`src/rtl/step_generator_pkg.sv`:
```
// Shared types and field widths for the step generator: motion record layout and FSM states.
package step_generator_pkg;

  localparam int SegmentAxes = 4;
  localparam int AxisIncBits = 16;
  localparam int LoopsBits   = 32;
  localparam int PeriodBits  = 16;

  // Field order is MSB first, so loops lands at bit 0 of the record.
  typedef struct packed {
    logic [SegmentAxes-1:0][AxisIncBits-1:0] inc;
    logic [15-SegmentAxes:0]                 reserved;
    logic [SegmentAxes-1:0]                  dir;
    logic [PeriodBits-1:0]                   tick_period;
    logic [LoopsBits-1:0]                    loops;
  } segment_t;

  typedef enum logic [1:0] {IDLE, DIR_SETUP, RUN} state_t;

endpackage

```
`src/rtl/step_generator_axis.sv`:
```
// One DDA axis: phase accumulator, carry-triggered fixed-width step pulse and, with
// STEP_GENERATOR_POSITION_EN defined, a signed position counter.
module step_axis
  import step_generator_pkg::*;
#(
  parameter int StepPulseCycles = 8
) (
  input  logic                   clk,
  input  logic                   rst,
  input  logic                   tick,
  input  logic [AxisIncBits-1:0] inc,
  input  logic                   dir,
  output logic                   step,
  output logic                   pulse_active
`ifdef STEP_GENERATOR_POSITION_EN
  ,
  output logic [31:0]            position
`endif
);

  localparam int WidthBits = $clog2(StepPulseCycles + 1);

  logic [AxisIncBits-1:0] acc_reg;
  logic [WidthBits-1:0]   width_reg;
  logic                   step_reg;
  logic [AxisIncBits:0]   sum;
  logic                   carry;

  assign sum   = {1'b0, acc_reg} + {1'b0, inc};
  assign carry = tick && sum[AxisIncBits];

  // step_reg is a flop so the pin never sees decode glitches from the width counter.
  always_ff @(posedge clk or posedge rst) begin
    if (rst) begin
      acc_reg   <= '0;
      width_reg <= '0;
      step_reg  <= 1'b0;
    end else begin
      if (tick) acc_reg <= sum[AxisIncBits-1:0];
      if (carry) begin
        width_reg <= WidthBits'(StepPulseCycles);
        step_reg  <= 1'b1;
      end else begin
        if (width_reg != '0) width_reg <= width_reg - 1'b1;
        step_reg <= (width_reg > WidthBits'(1));
      end
    end
  end

  assign step         = step_reg;
  assign pulse_active = step_reg;

`ifdef STEP_GENERATOR_POSITION_EN
  always_ff @(posedge clk or posedge rst) begin
    if (rst) position <= '0;
    else if (carry) position <= dir ? position + 32'd1 : position - 32'd1;
  end
`else
  logic unused_dir;
  assign unused_dir = dir;
`endif

endmodule

```
`src/rtl/step_generator.sv`:
```
// Segment sequencer: fetches motion records, waits out direction setup, then ticks the
// per-axis DDAs. Optional position outputs are enabled by STEP_GENERATOR_POSITION_EN.
module step_generator
  import step_generator_pkg::*;
#(
  parameter  int Axes            = SegmentAxes,
  parameter  int StepPulseCycles = 8,
  parameter  int DirSetupCycles  = 16,
  localparam int RecordBits      = 64 + 16 * Axes
) (
  input  logic                  clk,
  input  logic                  rst,
  input  logic                  enable,
  input  logic                  fifo_empty,
  input  logic [RecordBits-1:0] fifo_data,
  output logic                  fifo_read_en,
  output logic [Axes-1:0]       step,
  output logic [Axes-1:0]       dir,
  output logic                  busy,
  output logic                  underrun
`ifdef STEP_GENERATOR_POSITION_EN
  ,
  output logic [Axes-1:0][31:0] position
`endif
);

  localparam logic [PeriodBits-1:0] MinPeriod = PeriodBits'(StepPulseCycles + 1);
  localparam logic [15:0]           SetupLast = 16'(DirSetupCycles - 1);

  state_t                          state_reg, state_next;
  logic [Axes-1:0]                 dir_reg;
  logic [Axes-1:0][AxisIncBits-1:0] inc_reg;
  logic [LoopsBits-1:0]            loops_left_reg;
  logic [PeriodBits-1:0]           period_reg;
  logic [PeriodBits-1:0]           tick_cnt_reg;
  logic [15:0]                     setup_cnt_reg;
  logic                            underrun_reg;
  logic [Axes-1:0]                 pulse_active;
  logic                            any_pulse;
  logic                            fetch;
  logic                            tick;
  logic                            unused_reserved;

  logic [LoopsBits-1:0]  rec_loops;
  logic [PeriodBits-1:0] rec_period;
  logic [Axes-1:0]       rec_dir;

  assign rec_loops       = fifo_data[31:0];
  assign rec_period      = fifo_data[47:32];
  assign rec_dir         = fifo_data[48 +: Axes];
  assign unused_reserved = ^fifo_data[63:48];
  assign any_pulse       = |pulse_active;

  always_ff @(posedge clk or posedge rst) begin
    if (rst) state_reg <= IDLE;
    else     state_reg <= state_next;
  end

  always_comb begin
    state_next = state_reg;
    fetch      = 1'b0;
    tick       = 1'b0;
    case (state_reg)
      IDLE: begin
        fetch = enable && !fifo_empty && !any_pulse;
        if (fetch && rec_loops != '0) state_next = DIR_SETUP;
      end
      DIR_SETUP: if (enable && setup_cnt_reg == SetupLast) state_next = RUN;
      RUN: begin
        tick = enable && (tick_cnt_reg == period_reg - 1'b1);
        if (tick && loops_left_reg == LoopsBits'(1)) state_next = IDLE;
      end
      default: state_next = IDLE;
    endcase
  end

  always_ff @(posedge clk or posedge rst) begin
    if (rst) begin
      dir_reg        <= '0;
      inc_reg        <= '0;
      loops_left_reg <= '0;
      period_reg     <= '0;
      tick_cnt_reg   <= '0;
      setup_cnt_reg  <= '0;
      underrun_reg   <= 1'b0;
    end else begin
      if (fetch) begin
        underrun_reg <= 1'b0;
        // A zero-length record is consumed without touching dir or the DDA state.
        if (rec_loops != '0) begin
          dir_reg        <= rec_dir;
          inc_reg        <= fifo_data[RecordBits-1:64];
          loops_left_reg <= rec_loops;
          period_reg     <= (rec_period < MinPeriod) ? MinPeriod : rec_period;
          setup_cnt_reg  <= '0;
        end
      end
      if (state_reg == DIR_SETUP && enable) begin
        setup_cnt_reg <= setup_cnt_reg + 1'b1;
        if (setup_cnt_reg == SetupLast) tick_cnt_reg <= '0;
      end
      if (state_reg == RUN && enable) begin
        if (tick) begin
          tick_cnt_reg   <= '0;
          loops_left_reg <= loops_left_reg - 1'b1;
          if (loops_left_reg == LoopsBits'(1) && fifo_empty) underrun_reg <= 1'b1;
        end else begin
          tick_cnt_reg <= tick_cnt_reg + 1'b1;
        end
      end
    end
  end

  for (genvar gi = 0; gi < Axes; gi++) begin : g_axis
    step_axis #(
      .StepPulseCycles(StepPulseCycles)
    ) u_axis (
      .clk         (clk),
      .rst         (rst),
      .tick        (tick),
      .inc         (inc_reg[gi]),
      .dir         (dir_reg[gi]),
      .step        (step[gi]),
      .pulse_active(pulse_active[gi])
`ifdef STEP_GENERATOR_POSITION_EN
      ,
      .position    (position[gi])
`endif
    );
  end

  // Gated by rst so a held reset never drains the FIFO.
  assign fifo_read_en = fetch && !rst;
  assign dir          = dir_reg;
  assign busy         = (state_reg != IDLE) || any_pulse;
  assign underrun     = underrun_reg;

endmodule
```
`config.mk`:
```
export PLATFORM = ihp-sg13g2
export DESIGN_NAME = step_generator
export DESIGN_NICKNAME = d
export VERILOG_FILES = /design/src/rtl/step_generator_pkg.sv /design/src/rtl/step_generator_axis.sv /design/src/rtl/step_generator.sv
export SDC_FILE = /design/constraint.sdc
export NUM_CORES = 1
export LEC_CHECK = 0
export BUFFER_PORTS_ARGS = -buffer_cell sg13g2_buf_2
export CAP_MARGIN = 10
export CORE_MARGIN = 24
export CORE_UTILIZATION = 36
export CTS_CLUSTER_SIZE = 6
export DETAILED_ROUTE_END_ITERATION = 12
export PLACE_DENSITY_LB_ADDON = 0.08
export RECOVER_POWER = 50
export SYNTH_ARGS = -nofsm -noshare
export SYNTH_HDL_FRONTEND = slang
export SYNTH_SLANG_ARGS = --single-unit
```
`constraint.sdc`:
```
create_clock -name clk -period 4.45 [get_ports clk]
set_input_delay 0.2225 -clock clk [delete_from_list [all_inputs] [get_ports clk]]
set_output_delay 0.2225 -clock clk [all_outputs]
set_load 0.02 [all_outputs]
```
==> results.sh <==
export IMPL_clock_latency_ps=320
export IMPL_finalCritPeriodShare_pct=63.9
export IMPL_cts_setup_buffers=0
export IMPL_post_route_min_period_ps=2840
export IMPL_drtAntennaViolNets=0
export IMPL_viasPerCell=6.15
export IMPL_synth_cell_types=39
export IMPL_overflow=0
export IMPL_area_growth_pct=12.7
export IMPL_fmax_ghz=0.352
export IMPL_holdBufCountCts=0
export IMPL_cts_tree="done"
export IMPL_yosys_most_used_dff="dfrbpq_1"
export IMPL_synth_area_per_cell_um2=16.7
export IMPL_path_max_fanout=8
export IMPL_hold_viol_final=0
export IMPL_netlist_top_cells_area="dfrbpq_1 48%, mux2_1 6.6%, nor2_1 5.0%, xnor2_1 4.8%, xor2_1 4.7%"
export IMPL_via_count=9851
export IMPL_holdPathStages=3
export IMPL_cellPowerDensity_nw_per_um2=277
export IMPL_cp_arrival_ps=3020
export IMPL_die_area_um2=93000
export IMPL_diodes=0
export IMPL_reg2reg_depth=13
export IMPL_clkSinkCount=235
export IMPL_ios=143
export IMPL_status="completed"
export IMPL_yosysTopAreaCell="dfrbpq_1"
export IMPL_drive_gt1_share_pct=12.0
export IMPL_postCtsResizedCells=0
export IMPL_netlist_area_um2=23800
export IMPL_track_usage_pct=6.22
export IMPL_hp_class="in2reg"
export IMPL_core_area_um2=65000
export IMPL_netlist_instances=1427
export IMPL_cts_root_buffer="buf_8"
export IMPL_r2r_setup_slack_ps=1610
export IMPL_p_leak_nw=2540
export IMPL_final_setup_viol_count=0
export IMPL_port_buffers=130
export IMPL_first_iter_violations=386
export IMPL_gp_congestion=0.504
export IMPL_yosys_area_share_simple_pct=21.0
export IMPL_grt_max_degree=9
export IMPL_synth_xor_xnor_area_share_pct=9.47
export IMPL_fin_skew_ps=12.0
export IMPL_critical_path_class="reg2reg"
export IMPL_worstSetupStartpointType="flip-flop"
export IMPL_initial_core_util_pct=36.5
export IMPL_nets=1734
export IMPL_dp_hpwl_mm=33.4
export IMPL_synth_commonest_cells="235 x dfrbpq_1, 163 x nor2_1, 141 x nand2_1"
export IMPL_synth_top_area_share_pct=48.4
export IMPL_taps=0
export IMPL_drv_fanout=0
export IMPL_synthesis_nets=1559
export IMPL_synth_comb_area_leader="simple AND/OR/NAND/NOR gates"
export IMPL_grt_pass1_wl_mm=69.4
export IMPL_cap_violations=0
export IMPL_grt_pass1_vias=10495
export IMPL_hp_start="fifo_data[29]"
export IMPL_r2r_end="g_axis[0].u_axis.acc_reg[3]"
export IMPL_synth_most_common_cell="dfrbpq_1"
export IMPL_drc=0
export IMPL_r2r_start="period_reg[1]"
export IMPL_synth_seq_cells=235
export IMPL_numCtsBuffers=49
export IMPL_synth_compound_gate_area_share_pct=9.95
export IMPL_report_final_slew_viol_count=0
export IMPL_dieWidth_um=305
export IMPL_seq_area_frac_synth_pct=48.4
export IMPL_wl_per_cell_um=27.4
export IMPL_clockBufferDepth=3
export IMPL_ir_drop_v=0.00495
export IMPL_muxShareOfSynthArea_pct=6.57
export IMPL_fin_tns_setup_ps=0
export IMPL_slew_limit_headroom_pct=77.3
export IMPL_crit_required_ps=4630
export IMPL_yosysWarningCount=1
export IMPL_antenna_found_initial=0
export IMPL_rsz0062_at_grt="no"
export IMPL_finalWirelength_mm=43.9
export IMPL_holdPathEnd="loops_left_reg[29]"
export IMPL_hold_ws_ps=88.1
export IMPL_placementRows=67
export IMPL_path_clk_slew_ps=20
export IMPL_h_tree_depth=3
export IMPL_dr_pass1_iters=4
export IMPL_max_slew_worst_pin_slew_ps=569
export IMPL_endpoint_kind="flip-flop"
export IMPL_die_y_um=305
-- cell type report --
| type | instances | area (µm²) |
|---|---|---|
| fillers | 3996 | 38300 |
| flip-flops and latches | 235 | 11500 |
| multi-input cells | 1048 | 11200 |
| clock buffers | 49 | 2030 |
| repair buffers | 213 | 1770 |
| inverters | 55 | 301 |
| clock inverters | 2 | 16.3 |
-- worst max path at each step --
stage                        startpoint                          end  slack [ps]  cells past startpoint
after detailed placement  period_reg[0]  g_axis[0].u_axis.acc_reg[3]        1540                     13
after global routing      period_reg[0]  g_axis[2].u_axis.acc_reg[3]        1290                     13
after floorplan                     rst                       dir[0]          40                      1
final                     period_reg[1]  g_axis[0].u_axis.acc_reg[3]        1610                     13
after CTS                 period_reg[0]  g_axis[0].u_axis.acc_reg[3]        1520                     13
after global placement    period_reg[1]  g_axis[0].u_axis.acc_reg[4]        1600                     13
-- layout by cell type (no fill, tap or decap), drive strengths merged, types with 23 or more instances in the layout --
cell / instances
nor2: 164
a22oi: 35
mux2: 86
and2: 31
xor2: 77
dfrbpq: 235
inv: 57
or2: 23
a21oi: 57
nor4: 39
a21o: 25
buf: 262
o21ai: 102
nand3: 50
nand2: 143
xnor2: 78
nor3: 43
-- report_power, final --
| part | total, W | switching, W | internal, W |
|---|---|---|---|
| Combinational | 0.00125 | 0.000574 | 0.000679 |
| Sequential | 0.00401 | 0.000398 | 0.00361 |
| Clock | 0.00215 | 0.000696 | 0.00145 |
| Total | 0.00741 | 0.00167 | 0.00574 |
-- metrics by stage --
stage               cells  area [µm²]  setup WS (ps)  power [W]  utilization (%)
floorplan            1427       23800           36.7    0.00502                -
global placement     1551       24800           1600    0.00528             38.1
detailed placement   1551       24800           1540    0.00530             38.1
CTS                  1602       26800           1520    0.00749             41.2
global route         1602       26800           1290    0.00778             41.2
finish               1602       26800           1610    0.00741             41.2
-- cell families after synthesis --
family          Yosys count
flops                   235
buf+inv                 144
xor+xnor                155
simple gates            574
compound gates          233
mux                      86
-- routing by layer --
layer	GRT usage [%]	vias to the layer above	wire, µm
Metal5	0	-	0
Metal4	0	0	378
Metal3	10.5	77	20100
Metal2	14.8	4392	23500
Metal1	-	5382	-
-- critical path, stage by stage, from the launching register on --
cell and delay, ps:
dfrbpq_1 210, nor4_2 270, nand4_1 270, nor4_2 220
nor2b_2 170, xnor2_1 110, nand4_1 140, nor3_2 140
nand2_1 320, buf_1 240, buf_1 210, buf_1 190
nor2_1 100, xor2_1 110
(Power assumes the default switching activity.)
